**src/rtl/mvb_change_detect_pkg.sv**
```systemverilog
// Shared definitions for the MVB change-detect encoder: search-structure
// selectors and item slicing helpers.
package mvb_change_detect_pkg;

    localparam string IMPL_SERIAL = "serial";
    localparam string IMPL_PREFIX = "prefix";

    // Bit offset of item idx inside a packed MVB word.
    function automatic int item_lsb(input int idx, input int width);
        return idx * width;
    endfunction

    // Depth of a log-step scan over n elements.
    function automatic int scan_levels(input int n);
        return (n <= 1) ? 1 : $clog2(n);
    endfunction

endpackage

```
**src/rtl/mvb_if.sv**
```systemverilog
// Multi-value bus word channel: packed items, per-item valid and a word handshake.
interface mvb_if #(
    parameter int ITEMS      = 4,
    parameter int ITEM_WIDTH = 8
) ();

    logic [ITEMS*ITEM_WIDTH-1:0] data;
    logic [ITEMS-1:0]            vld;
    logic                        src_rdy;
    logic                        dst_rdy;

    modport master (output data, vld, src_rdy, input dst_rdy);
    modport slave  (input data, vld, src_rdy, output dst_rdy);

endinterface

```
**src/rtl/mvb_prev_vld.sv**
```systemverilog
// Finds, for every item, the nearest preceding valid item (history counts as item -1),
// and the resulting last-valid value that leaves the word.
module mvb_prev_vld
    import mvb_change_detect_pkg::*;
#(
    parameter int    ITEMS          = 4,
    parameter int    ITEM_WIDTH     = 8,
    parameter string IMPLEMENTATION = IMPL_SERIAL
) (
    input  logic [ITEMS*ITEM_WIDTH-1:0] data,
    input  logic [ITEMS-1:0]            vld,
    input  logic [ITEM_WIDTH-1:0]       hist_data,
    input  logic                        hist_vld,
    output logic [ITEMS*ITEM_WIDTH-1:0] ref_data,
    output logic [ITEMS-1:0]            ref_vld,
    output logic [ITEM_WIDTH-1:0]       next_hist_data,
    output logic                        next_hist_vld
);

    localparam int N = ITEMS + 1;

    logic [ITEM_WIDTH-1:0] elem_d [N];
    logic                  elem_v [N];
    logic [ITEM_WIDTH-1:0] scan_d [N];
    logic                  scan_v [N];

    assign elem_d[0] = hist_data;
    assign elem_v[0] = hist_vld;

    for (genvar k = 0; k < ITEMS; k++) begin : g_elem
        assign elem_d[k+1] = data[item_lsb(k, ITEM_WIDTH) +: ITEM_WIDTH];
        assign elem_v[k+1] = vld[k];
    end

    // Inclusive "last valid wins" scan; scan[i] is the reference of item i.
    if (IMPLEMENTATION == IMPL_PREFIX) begin : g_prefix
        localparam int LEVELS = scan_levels(N);

        logic [ITEM_WIDTH-1:0] lvl_d [LEVELS+1][N];
        logic                  lvl_v [LEVELS+1][N];

        for (genvar m = 0; m < N; m++) begin : g_in
            assign lvl_d[0][m] = elem_d[m];
            assign lvl_v[0][m] = elem_v[m];
            assign scan_d[m]   = lvl_d[LEVELS][m];
            assign scan_v[m]   = lvl_v[LEVELS][m];
        end

        for (genvar lv = 0; lv < LEVELS; lv++) begin : g_lvl
            for (genvar m = 0; m < N; m++) begin : g_node
                if (m >= (1 << lv)) begin : g_comb
                    assign lvl_v[lv+1][m] = lvl_v[lv][m] | lvl_v[lv][m-(1<<lv)];
                    assign lvl_d[lv+1][m] = lvl_v[lv][m] ? lvl_d[lv][m]
                                                         : lvl_d[lv][m-(1<<lv)];
                end else begin : g_pass
                    assign lvl_v[lv+1][m] = lvl_v[lv][m];
                    assign lvl_d[lv+1][m] = lvl_d[lv][m];
                end
            end
        end
    end else begin : g_serial
        logic [ITEM_WIDTH-1:0] cur_d;
        logic                  cur_v;

        always_comb begin
            cur_d = elem_d[0];
            cur_v = 1'b0;
            for (int m = 0; m < N; m++) begin
                if (elem_v[m]) begin
                    cur_d = elem_d[m];
                    cur_v = 1'b1;
                end
                scan_d[m] = cur_d;
                scan_v[m] = cur_v;
            end
        end
    end

    for (genvar i = 0; i < ITEMS; i++) begin : g_out
        assign ref_data[item_lsb(i, ITEM_WIDTH) +: ITEM_WIDTH] = scan_d[i];
        assign ref_vld[i] = scan_v[i];
    end

    assign next_hist_data = scan_d[ITEMS];
    assign next_hist_vld  = scan_v[ITEMS];

endmodule

```
**src/rtl/mvb_change_detect.sv**
```systemverilog
// Sparse-update encoder: forwards only MVB items whose value differs from the
// nearest preceding valid item, tracked across words through a history register.
module mvb_change_detect
    import mvb_change_detect_pkg::*;
#(
    parameter int    ITEMS          = 4,
    parameter int    ITEM_WIDTH     = 8,
    parameter string IMPLEMENTATION = IMPL_SERIAL
) (
    input  logic  clk,
    input  logic  reset_n,
    input  logic  rx_resync,
    mvb_if.slave  rx,
    mvb_if.master tx
);

    logic [ITEMS*ITEM_WIDTH-1:0] ref_data;
    logic [ITEMS-1:0]            ref_vld;
    logic [ITEM_WIDTH-1:0]       next_hist_data;
    logic                        next_hist_vld;
    logic [ITEM_WIDTH-1:0]       hist_data;
    logic                        hist_vld;
    logic [ITEMS-1:0]            emit;
    logic                        accept;

    logic [ITEMS*ITEM_WIDTH-1:0] data_p1;
    logic [ITEMS-1:0]            mask_p1;
    logic                        vld_p1;

    // Resync hides the history from this word only; it is still updated afterwards.
    mvb_prev_vld #(
        .ITEMS          (ITEMS),
        .ITEM_WIDTH     (ITEM_WIDTH),
        .IMPLEMENTATION (IMPLEMENTATION)
    ) u_prev_vld (
        .data           (rx.data),
        .vld            (rx.vld),
        .hist_data      (hist_data),
        .hist_vld       (hist_vld & ~rx_resync),
        .ref_data       (ref_data),
        .ref_vld        (ref_vld),
        .next_hist_data (next_hist_data),
        .next_hist_vld  (next_hist_vld)
    );

    for (genvar i = 0; i < ITEMS; i++) begin : g_cmp
        assign emit[i] = rx.vld[i] &
                         (~ref_vld[i] |
                          (ref_data[item_lsb(i, ITEM_WIDTH) +: ITEM_WIDTH] !=
                           rx.data[item_lsb(i, ITEM_WIDTH) +: ITEM_WIDTH]));
    end

    assign rx.dst_rdy = tx.dst_rdy | ~vld_p1;
    assign accept     = rx.src_rdy & rx.dst_rdy;

    // p0 -> p1: output register and history update
    always_ff @(posedge clk or negedge reset_n) begin
        if (!reset_n) begin
            data_p1   <= '0;
            mask_p1   <= '0;
            vld_p1    <= 1'b0;
            hist_data <= '0;
            hist_vld  <= 1'b0;
        end else if (accept) begin
            data_p1 <= rx.data;
            mask_p1 <= emit;
            vld_p1  <= |emit;
            if (|rx.vld) begin
                hist_data <= next_hist_data;
                hist_vld  <= next_hist_vld;
            end
        end else if (tx.dst_rdy) begin
            vld_p1 <= 1'b0;
        end
    end

    assign tx.data    = data_p1;
    assign tx.vld     = mask_p1;
    assign tx.src_rdy = vld_p1;

endmodule

```
**src/flat_wrapper.sv**
```systemverilog
// flat-port wrapper written by rule: the top's interface ports become plain ports
module mvb_change_detect_flat import mvb_change_detect_pkg::*;
#(
    parameter int    ITEMS          = 4,
    parameter int    ITEM_WIDTH     = 8,
    parameter string IMPLEMENTATION = IMPL_SERIAL
)
  (clk, reset_n, rx_resync, rx_data, rx_vld, rx_src_rdy, rx_dst_rdy, tx_data, tx_vld, tx_src_rdy, tx_dst_rdy);
  mvb_if #(.ITEMS(ITEMS), .ITEM_WIDTH(ITEM_WIDTH)) rx_i ();
  mvb_if #(.ITEMS(ITEMS), .ITEM_WIDTH(ITEM_WIDTH)) tx_i ();
  input  logic clk;
  input  logic reset_n;
  input  logic rx_resync;
  input wire logic [$bits(rx_i.data)-1:0] rx_data;
  input wire logic [$bits(rx_i.vld)-1:0] rx_vld;
  input wire logic [$bits(rx_i.src_rdy)-1:0] rx_src_rdy;
  output wire logic [$bits(rx_i.dst_rdy)-1:0] rx_dst_rdy;
  output wire logic [$bits(tx_i.data)-1:0] tx_data;
  output wire logic [$bits(tx_i.vld)-1:0] tx_vld;
  output wire logic [$bits(tx_i.src_rdy)-1:0] tx_src_rdy;
  input wire logic [$bits(tx_i.dst_rdy)-1:0] tx_dst_rdy;
  assign rx_i.data = rx_data;
  assign rx_i.vld = rx_vld;
  assign rx_i.src_rdy = rx_src_rdy;
  assign rx_dst_rdy = rx_i.dst_rdy;
  assign tx_data = tx_i.data;
  assign tx_vld = tx_i.vld;
  assign tx_src_rdy = tx_i.src_rdy;
  assign tx_i.dst_rdy = tx_dst_rdy;
  mvb_change_detect #(.ITEMS(ITEMS), .ITEM_WIDTH(ITEM_WIDTH), .IMPLEMENTATION(IMPLEMENTATION)) u_core (.clk(clk), .reset_n(reset_n), .rx_resync(rx_resync), .rx(rx_i), .tx(tx_i));
endmodule
```
**config.mk**
```make
export PLATFORM = asap7
export DESIGN_NAME = mvb_change_detect_flat
export DESIGN_NICKNAME = d
export VERILOG_FILES = /design/src/rtl/mvb_change_detect_pkg.sv /design/src/rtl/mvb_if.sv /design/src/rtl/mvb_prev_vld.sv /design/src/rtl/mvb_change_detect.sv /design/src/flat_wrapper.sv
export SDC_FILE = /design/constraint.sdc
export NUM_CORES = 1
export LEC_CHECK = 0
export BUFFER_PORTS_ARGS = -buffer_cell BUFx2_ASAP7_75t_R
export CAP_MARGIN = 25
export CORE_UTILIZATION = 30
export CORNER = TC
export CTS_CLUSTER_SIZE = 40
export DETAILED_ROUTE_END_ITERATION = 10
export HOLD_SLACK_MARGIN = 5.0
export PLACE_DENSITY = 0.63
export SLEW_MARGIN = 20
export SYNTH_ARGS = -nofsm -noshare
export SYNTH_HDL_FRONTEND = slang
export SYNTH_SLANG_ARGS = --single-unit
```
**constraint.sdc**
```tcl
# times in ps, capacitances in fF
create_clock -name clk -period 570 [get_ports clk]
set_input_delay 85.5 -clock clk [delete_from_list [all_inputs] [get_ports clk]]
set_output_delay 85.5 -clock clk [all_outputs]
set_load 5 [all_outputs]
```
==> flow_summary.yaml, run 1 <==
final_layout:
  area_growth_pct: 21.1
  antenna_cells_inserted: 0
  nNetsFinal: 512
  post_route_cells_drive_above_1_share_pct: 33.5
floorplanning:
  num_io_pins: 79
  dieWidth_um: 14.4
  die-area_um2: 208
  fp.coreArea_um2: 150
  placement_rows: 45
  die_h_um: 14.4
  initial_core_util_pct: 30.9
synthesis:
  post-synth-top-area-fraction_pct: 37.6
  synth_top_cells_by_area: "DFFASRHQNx1, AO21x1, NOR2x1"
  synth_common_cells: "INVx1, AO21x1, DFFASRHQNx1, NOR2x1, NAND2x1"
  postSynthCellCount: 357
  synth.largest_area_cell: "DFFASRHQNx1"
  synth_most_common_cell: "INVx1"
  yosysSeqAreaShare_pct: 37.6
  synthDistinctLibCells: 33
  postSynthRegisterBits: 46
  synth-async-reset-ratio_pct: 100
  synth_area_per_cell_um2: 0.130
  synthesis.yosys.warnings: 1
  yosys_most_used_dff: "DFFASRHQNx1"
  combined_area_of_all_synthesized_cells_um2: 46.4
job:
  cap_viol_max_count: 0
pwr:
  p_total_uw: 279
  ir_drop_mv: 1.34
  pwr_density_cell_mw_per_mm2: 4960
  power.leakage_uw: 0.0342
cts:
  cts.hold.buffers_added: 0
  cts_post_setup_buffers_inserted: 0
  cts-root-to-sink-buffers: 2
  cts-buffers-inserted: 5
  clkTransAtPathRegs_ps: 25
  cts.htree.levels: 2
  cts_root_buf: "BUFx4"
  cts_tree: "built"
  postCtsResizedCells: 0
  clk_latency_ps: 60
  cts.sink_count: 46
critical_path:
  cell_repeated_most_along_the_worst_path: "OR5x1"
  cp_max_fo: 23
  cp.required_ps: 624
  regToRegStartpoint: "u_core.hist_data[1]"
  cp-end-kind: "register"
  cp_cell_sequence: "BUFx2, INVx2, AND2x2, AO33x2, OR5x1, OR5x1, OA21x2, OA31x2"
  setup.worst_path.class: "in -> reg"
  startpoint_type: "primary input"
  critPathSlowestCell: "BUFx2"
  regToRegEndpoint: "u_core.tx.src_rdy"
  timing.reg2reg.setup_slack_ps: 264
  worstRegToRegCells: 6
  slowest_delay_ps: 50
  cp_top_family: "simple AND/OR/NAND/NOR gates"
  worst-path-buf-inv: 2
  timing.critical_path.arrival_ps: 393
global_route:
  grt_overflow_total: 0
  vias_in_the_first_global_route: 3296
  grt_usage_pct: 6.35
  global_route_wire_length_before_repair_um: 1670
  largest_net_degree_at_the_start_of_global_routing: 58
sta:
  slew_violations: 0
  max_slew_margin_pct: 35.7
  finalSetupViolations: 0
  period_utilisation_layout_pct: 59.5
  setup_repair_after_global_routing_missed_its_margin: "false"
  setup_tns_ps: 0
  fin_worst_skew_ps: 3.77
  tightestPinTransition_ps: 206
  achievable-frequency_ghz: 2.95
  final.min_clock_period_ps: 339
  final_hold_viol_count: 0
detailed_routing:
  dr.first_iter.drc_count: 146
  avg_vias_per_cell: 6.32
  drtPass1Iterations: 4
  avgRoutedWirePerCell_um: 1.93
  routed_wirelength_um: 1080
  drt_drc_violations_left: 0
  postRouteAntennaNets: 0
  vias: 3552
outcome:
  run_status: "completed"
hold_path:
  min-delay-start: "rx_data[10]"
  holdPathEnd: "u_core.tx.data[10]"
  whs_path_depth: 2
  min-delay-path-class: "in -> reg"
place:
  io_buffer_count: 78
  detailedPlacementHpwl_um: 858
  place.gp.congestion: 0.568
## through the flow
step | cells | instance area, um2 | setup slack, ps | utilization, % | hold WS (ps)
after floorplan | 402 | 48.4 | 255 | - | 53.3
after global placement | 554 | 55.4 | 182 | 36.9 | 55.1
after detailed placement | 554 | 55.4 | 177 | 36.9 | 55.1
after CTS | 562 | 56.2 | 241 | 37.4 | 45.4
after global routing | 562 | 56.2 | 234 | 37.4 | 43.0
final | 562 | 56.2 | 231 | 37.4 | 46.7
## worst register-to-register path, stage delays in order (launching register included)
cell and delay, ps:
DFFASRHQNx1 86, OA21x2 34, AO33x2 38, OR5x1 48, OR5x1 43, OA21x2 29
OA31x2 24
## logic make-up after synthesis
logic type,count (synthesis),share of synthesized area (%)
other,1,0.0942
and+or+nand+nor,99,19.7
xor gates and xnor gates,26,9.08
AOI/OAI and AO/OA,109,24.8
buffers and inverters,76,8.76
DFF,46,37.6
## routing by layer
metal	vias up	part of all wire, %	GRT usage, %	routed length, um
M7	-	0	0	0
M2	1930	40	14.5	433
M3	217	46	11.8	499
M6	0	0	0	0
M4	53	9.0	2.53	97
M5	0	4.9	2.38	53
M1	1352	-	-	-
## area by class of cell
class,count,area (um2)
tap,90,2.62
multi-input combinational,234,24.9
timing repair buffer,79,5.83
inverter,59,2.61
fill,768,94.0
tie,46,2.01
clock buffer,6,0.685
sequential,46,17.4
clock inverter,2,0.146
## worst max path at each step
stage,from,endpoint,slack [ps],cells after the start
after floorplan,rx_vld[1],u_core.tx.src_rdy,255,7
after global placement,rx_vld[2],u_core.tx.src_rdy,182,8
after detailed placement,rx_vld[2],u_core.tx.src_rdy,177,8
after CTS,rx_vld[2],u_core.tx.vld[3],241,8
after global routing,rx_vld[2],u_core.tx.src_rdy,234,8
final,rx_vld[2],u_core.tx.src_rdy,231,8
## power by group
part / total [uW] / switching [uW] / internal, uW / leakage, uW
combinational: 117 / 65.3 / 51.9 / 0.0252
clock: 54.9 / 31.7 / 23.2 / 0.000989
sequential: 107 / 12.3 / 94.3 / 0.00800
## sequential cells by signal (all words and copies together) (netlist names)
register / flops
u_core.tx.vld: 4
u_core.hist_vld: 1
u_core.tx.src_rdy: 1
u_core.hist_data: 8
u_core.tx.data: 32
## layout by cell type (no fill, tap or decap), types with 8 or more instances in the layout
| cell type | n |
|---|---|
| BUFx2 | 78 |
| NOR2x1 | 46 |
| AO21x1 | 53 |
| TIEHIx1 | 46 |
| DFFASRHQNx1 | 46 |
| OA21x2 | 17 |
| NAND2x1 | 20 |
| OAI21x1 | 8 |
| INVx1 | 57 |
| OR4x1 | 8 |
| XNOR2x2 | 16 |
| OA211x2 | 11 |
No activity file was read; power rests on OpenSTA's default activity.
==> run 2: changes to the inputs <==
--- a/config.mk
+++ b/config.mk
@@ -12,7 +12,7 @@
 export CTS_CLUSTER_SIZE = 40
 export DETAILED_ROUTE_END_ITERATION = 10
 export HOLD_SLACK_MARGIN = 5.0
-export PLACE_DENSITY = 0.63
+export PLACE_DENSITY = 0.64
 export SLEW_MARGIN = 20
 export SYNTH_ARGS = -nofsm -noshare
 export SYNTH_HDL_FRONTEND = slang
==> constraint.sdc (replaced) <==
# times in ps, capacitances in fF
create_clock -name clk -period 280 [get_ports clk]
set_input_delay 42 -clock clk [delete_from_list [all_inputs] [get_ports clk]]
set_output_delay 42 -clock clk [all_outputs]
set_load 5 [all_outputs]
==> run 2 against run 1 <==
Net effect:
- critical path depth decreased by 2
- critical endpoint unchanged
- via count increased by 4.2%
- utilization increased by 2.6 points
- worst hold slack got worse by 38 ps
- register-to-register slack got worse by 260 ps
- clock skew decreased by 0.58 ps
- final cell count increased by 7.1%
==> flow_summary.yaml, run 2 (same netlist as run 1, synthesis figures left out) <==
outcome:
  run_status: "completed"
job:
  cap_viol_max_count: 0
pwr:
  p_total_uw: 582
  share_clk_of_total_power_pct: 17.8
  internal_power_uw: 360
  power.leakage_uw: 0.0394
  power_switching_uw: 222
  pwr_density_cell_mw_per_mm2: 9680
  ir_drop_mv: 2.38
  sw_frac_of_total_pct: 38.1
  power.combinational.fraction_pct: 45.5
  seq_power_share_pct: 36.7
hold_path:
  min-delay-path-class: "in -> reg"
  whs_path_depth: 2
detailed_routing:
  drt_drc_violations_left: 0
  avgRoutedWirePerCell_um: 1.88
  dr.first_iter.drc_count: 122
  drtPass1Iterations: 4
  routed_wirelength_um: 1130
  avg_vias_per_cell: 6.15
  postRouteAntennaNets: 0
  vias: 3701
global_route:
  vias_in_the_first_global_route: 3510
  grt_overflow_total: 0
  m4_track_utilization_from_global_routing_pct: 2.07
  largest_net_degree_at_the_start_of_global_routing: 51
  global_route_wire_length_before_repair_um: 1780
  gr_m3_demand_resource_pct: 13.1
  grt_usage_pct: 6.65
  grt_use_m2_pct: 14.9
  global_route.peak_usage_layer: "M2"
final_layout:
  nNetsFinal: 554
  area_growth_pct: 29.4
  antenna_cells_inserted: 0
  largest_register_ffs: 32
  most-common-layout-cells: "BUFx2, INVx1, AO21x1"
  layout_commonest_cell: "BUFx2"
  post_route_cells_drive_above_1_share_pct: 39.1
  final_core_util_pct: 40.0
  finish.instance_area_um2: 60.1
cts:
  cts.sink_count: 46
  cts_root_buf: "BUFx4"
  cts-root-to-sink-buffers: 2
  cts-buffers-inserted: 5
  clkTransAtPathRegs_ps: 25
  clk_latency_ps: 57
  cts.htree.levels: 2
  cts_tree: "built"
floorplanning:
  placement_rows: 45
  dieWidth_um: 14.4
  fp.coreArea_um2: 150
  die_h_um: 14.4
  initial_core_util_pct: 30.9
  num_io_pins: 79
  die-area_um2: 208
sta:
  setup_tns_ps: 0
  achievable-frequency_ghz: 3.62
  slew_violations: 0
  finalSetupViolations: 0
  max_slew_margin_pct: 63.0
  fin_worst_skew_ps: 3.19
  final_hold_viol_count: 0
  period_utilisation_layout_pct: 98.7
  final.min_clock_period_ps: 276
  tightestPinTransition_ps: 118
  setup_repair_after_global_routing_missed_its_margin: "false"
critical_path:
  startpoint_type: "register"
  cp-end-kind: "register"
  worstRegToRegCells: 6
  setup.worst_path.class: "reg -> reg"
  cp_max_fo: 4
  cp.required_ps: 332
  timing.critical_path.arrival_ps: 329
place:
  detailedPlacementHpwl_um: 941
  placed_cell_area_um2: 58.9
  io_buffer_count: 78
  place.gp.congestion: 0.554
run 2: cell count changes in the layout (fill, tap and decap cells not counted), sizes merged:
cell,previous run,this run
BUF,85,127
INV,61,59
run 2: worst max-delay path, cell delays in order (launching register included):
cell         delay [ps]
DFFASRHQNx1          76
OA21x2               38
XNOR2x2              37
OR4x1                38
OA21x2               27
OR3x1                31
OA31x2               24
run 2: layer usage:
| layer | share of wire, % | vias to the layer above | wire length, um |
|---|---|---|---|
| M7 | 0 | - | 0 |
| M3 | 46 | 229 | 525 |
| M5 | 4.9 | 0 | 55 |
| M1 | - | 1432 | - |
| M2 | 39 | 1991 | 443 |
| M6 | 0 | 0 | 0 |
| M4 | 9.6 | 49 | 109 |
run 2: layout make-up:
cell class              instances  area [um2]
fillers                       796        90.2
multi-input cells             234        24.9
flip-flops and latches         46        17.4
repair buffers                121        9.81
well taps                      90        2.62
inverters                      59        2.61
tie cells                      46        2.01
clock buffers                   6       0.685
run 2: repair_timing:
item	CTS	global route
endpoints found under the setup margin	0	3
gates resized for setup	0	2
hold buffers	3	0
setup buffers	0	3
hold endpoints to repair	26	0
run 2: per-stage QoR:
| step | hold slack (ps) | instances | worst slack, ps |
|---|---|---|---|
| floorplan | 20.8 | 402 | -1.70 |
| global placement | 66.2 | 590 | -18.9 |
| detailed placement | 66.8 | 590 | -21.3 |
| CTS | 7.94 | 599 | 1.35 |
| global route | 5.91 | 602 | 0.122 |
| finish | 8.96 | 602 | 3.74 |
run 2: worst paths after layout:
check | startpoint | endpoint | slack (ps)
max | u_core.hist_data[3] | u_core.tx.src_rdy | 4
min | rx_data[12] | u_core.tx.data[12] | 9
max reg2reg | u_core.hist_data[3] | u_core.tx.src_rdy | 4
min reg2reg | u_core.hist_data[3] | u_core.hist_data[3] | 70
max in group asynchronous | reset_n | u_core.tx.data[14] | 184
min in group asynchronous | reset_n | u_core.hist_data[4] | 16
run 2: power by group through the flow:
stage | Combinational [uW] | Clock [uW] | Sequential [uW]
final | 265 | 103 | 214
after global routing | 277 | 111 | 216
after CTS | 265 | 106 | 214
after detailed placement | 263 | 0 | 218
after global placement | 262 | 0 | 218
after floorplan | 184 | 0 | 218
==> run 3: changes to the inputs <==
--- a/config.mk
+++ b/config.mk
@@ -5,14 +5,14 @@
 export SDC_FILE = /design/constraint.sdc
 export NUM_CORES = 1
 export LEC_CHECK = 0
-export BUFFER_PORTS_ARGS = -buffer_cell BUFx2_ASAP7_75t_R
+export BUFFER_PORTS_ARGS = -buffer_cell BUFx4_ASAP7_75t_R
 export CAP_MARGIN = 25
-export CORE_UTILIZATION = 30
+export CORE_UTILIZATION = 50
 export CORNER = TC
 export CTS_CLUSTER_SIZE = 40
 export DETAILED_ROUTE_END_ITERATION = 10
 export HOLD_SLACK_MARGIN = 5.0
-export PLACE_DENSITY = 0.64
+export PLACE_DENSITY = 0.9
 export SLEW_MARGIN = 20
 export SYNTH_ARGS = -nofsm -noshare
 export SYNTH_HDL_FRONTEND = slang
==> run 3 against run 2 <==
Net effect:
- the run now ends with negative setup slack unresolved
- die area shrank 35%
- worst hold slack worse by 5.3 ps
- wire length down 5.8%
- clock-buffer cell count increased by 1
- highest routed layer unchanged
==> flow_summary.yaml, run 3 (same netlist as run 1, synthesis figures left out) <==
job:
  cap_viol_max_count: 0
cts:
  cts_tree: "built"
  cts-buffers-inserted: 5
  cts.sink_count: 46
  cts-root-to-sink-buffers: 2
  cts.htree.levels: 2
  clkTransAtPathRegs_ps: 38
  cts_root_buf: "BUFx2"
  clk_latency_ps: 58
global_route:
  grt_overflow_total: 0
  grt_usage_pct: 9.58
  vias_in_the_first_global_route: 3598
  global_route_wire_length_before_repair_um: 1680
  largest_net_degree_at_the_start_of_global_routing: 47
place:
  placed_cells: 566
  place_worst_setup_slack_ps: -23.4
  place.gp.congestion: 0.592
  detailedPlacementHpwl_um: 859
  io_buffer_count: 78
final_layout:
  largest_register_ffs: 32
  num-fill-cells: 461
  post_route_cells_drive_above_1_share_pct: 38.6
  nNetsFinal: 550
  antenna_cells_inserted: 0
  finalNonFillerCells: 580
  area_growth_pct: 31.7
  layout_commonest_cell: "BUFx4"
  most-common-layout-cells: "BUFx4, INVx1, AO21x1"
pwr:
  pwr_density_cell_mw_per_mm2: 9570
  p_total_uw: 585
  ir_drop_mv: 2.59
  power.leakage_uw: 0.0423
detailed_routing:
  routed_wirelength_um: 1070
  dr.first_iter.drc_count: 73
  drtPass1Iterations: 4
  vias: 3760
  avg_vias_per_cell: 6.48
  drt_drc_violations_left: 0
  avgRoutedWirePerCell_um: 1.84
  postRouteAntennaNets: 0
outcome:
  run_status: "complete, but fails checks"
  failing_checks: "negative setup slack"
floorplanning:
  dieWidth_um: 11.6
  die_h_um: 11.6
  initial_core_util_pct: 51.4
  die-area_um2: 135
  placement_rows: 35
  num_io_pins: 79
  fp.coreArea_um2: 90.3
sta:
  max_slew_margin_pct: 52.3
  period_utilisation_layout_pct: 100
  post-route-worst-setup-slack_ps: -1.09
  tightestPinTransition_ps: 153
  final.min_clock_period_ps: 281
  fin_worst_skew_ps: 6.77
  achievable-frequency_ghz: 3.56
  setup_repair_after_global_routing_missed_its_margin: "true"
  slew_violations: 0
  finalSetupViolations: 1
  final_hold_viol_count: 0
critical_path:
  cp.required_ps: 337
  timing.critical_path.arrival_ps: 338
  startpoint_type: "register"
  regToRegEndpoint: "u_core.tx.src_rdy"
  setup.worst_path.class: "reg -> reg"
  cp_max_fo: 4
  cp-end-kind: "register"
  timing.reg2reg.setup_slack_ps: -1
  worstRegToRegCells: 7
  regToRegStartpoint: "u_core.hist_data[5]"
hold_path:
  min-delay-path-class: "in -> async"
-- run 3: cell count changes in the layout (fill, tap and decap cells not counted), sizes merged --
cell,previous run,this run
BUF,127,124
INV,59,60
-- run 3: worst max-delay path, cell delays in order (launching register included) --
cell,delay [ps]
DFFASRHQNx1,72
NOR2x1,17
AO21x1,30
XNOR2x2,40
OR4x1,40
OA21x2,27
OR3x1,31
OA31x2,24
-- run 3: power breakdown --
group	total, uW	switching, uW	internal (uW)
clock	88.7	62.0	26.7
combinational	283	141	142
sequential	213	22.2	191
total	585	225	359
-- run 3: stage by stage --
step	utilization, %	hold slack, ps	cell area (um2)	setup TNS, ps
global placement	66.5	67.5	60.1	-56.1
detailed placement	66.5	68.7	60.1	-66.6
floorplan	-	20.8	48.4	-2.96
finish	67.7	3.61	61.1	-1.09
global route	67.7	5.10	61.1	-5.78
CTS	67.2	6.60	60.7	0
-- run 3: timing repair --
item | CTS | global route
hold buffers | 1 | 3
setup endpoints to repair | 2 | 3
setup buffers | 0 | 2
gates cloned | 0 | 0
pin swaps | 2 | 11
endpoints found under the hold margin | 46 | 3
gates resized for setup | 1 | 0
-- run 3: final cells by class --
cell class / instances / area, um2 / share of cell area (%)
Multi-Input combinational cell: 234 / 24.9 / 40.7
Sequential cell: 46 / 17.4 / 28.5
Timing Repair Buffer: 117 / 11.5 / 18.9
Inverter: 59 / 2.61 / 4.27
Tap cell: 70 / 2.04 / 3.34
Tie cell: 46 / 2.01 / 3.29
Clock buffer: 7 / 0.510 / 0.835
Clock inverter: 1 / 0.0729 / 0.119
-- run 3: worst max-delay path by stage --
stage                                    from                end  slack (ps)  depth (start not counted)
after detailed placement            rx_vld[0]  u_core.tx.src_rdy         -23                          8
final                     u_core.hist_data[5]  u_core.tx.src_rdy          -1                          7
after global placement              rx_vld[0]  u_core.tx.src_rdy         -20                          8
after CTS                 u_core.hist_data[0]   u_core.tx.vld[3]           2                          7
after floorplan           u_core.hist_data[1]  u_core.tx.src_rdy          -2                          6
after global routing      u_core.hist_data[5]   u_core.tx.vld[3]          -3                          7
-- run 3: routing by layer --
metal / vias up / wire length (um) / track usage (%)
M7: - / 0 / 0
M6: 0 / 0 / 0
M5: 0 / 46 / 2.94
M4: 51 / 118 / 2.07
M3: 264 / 550 / 20.6
M2: 2018 / 353 / 20.9
M1: 1427 / - / -
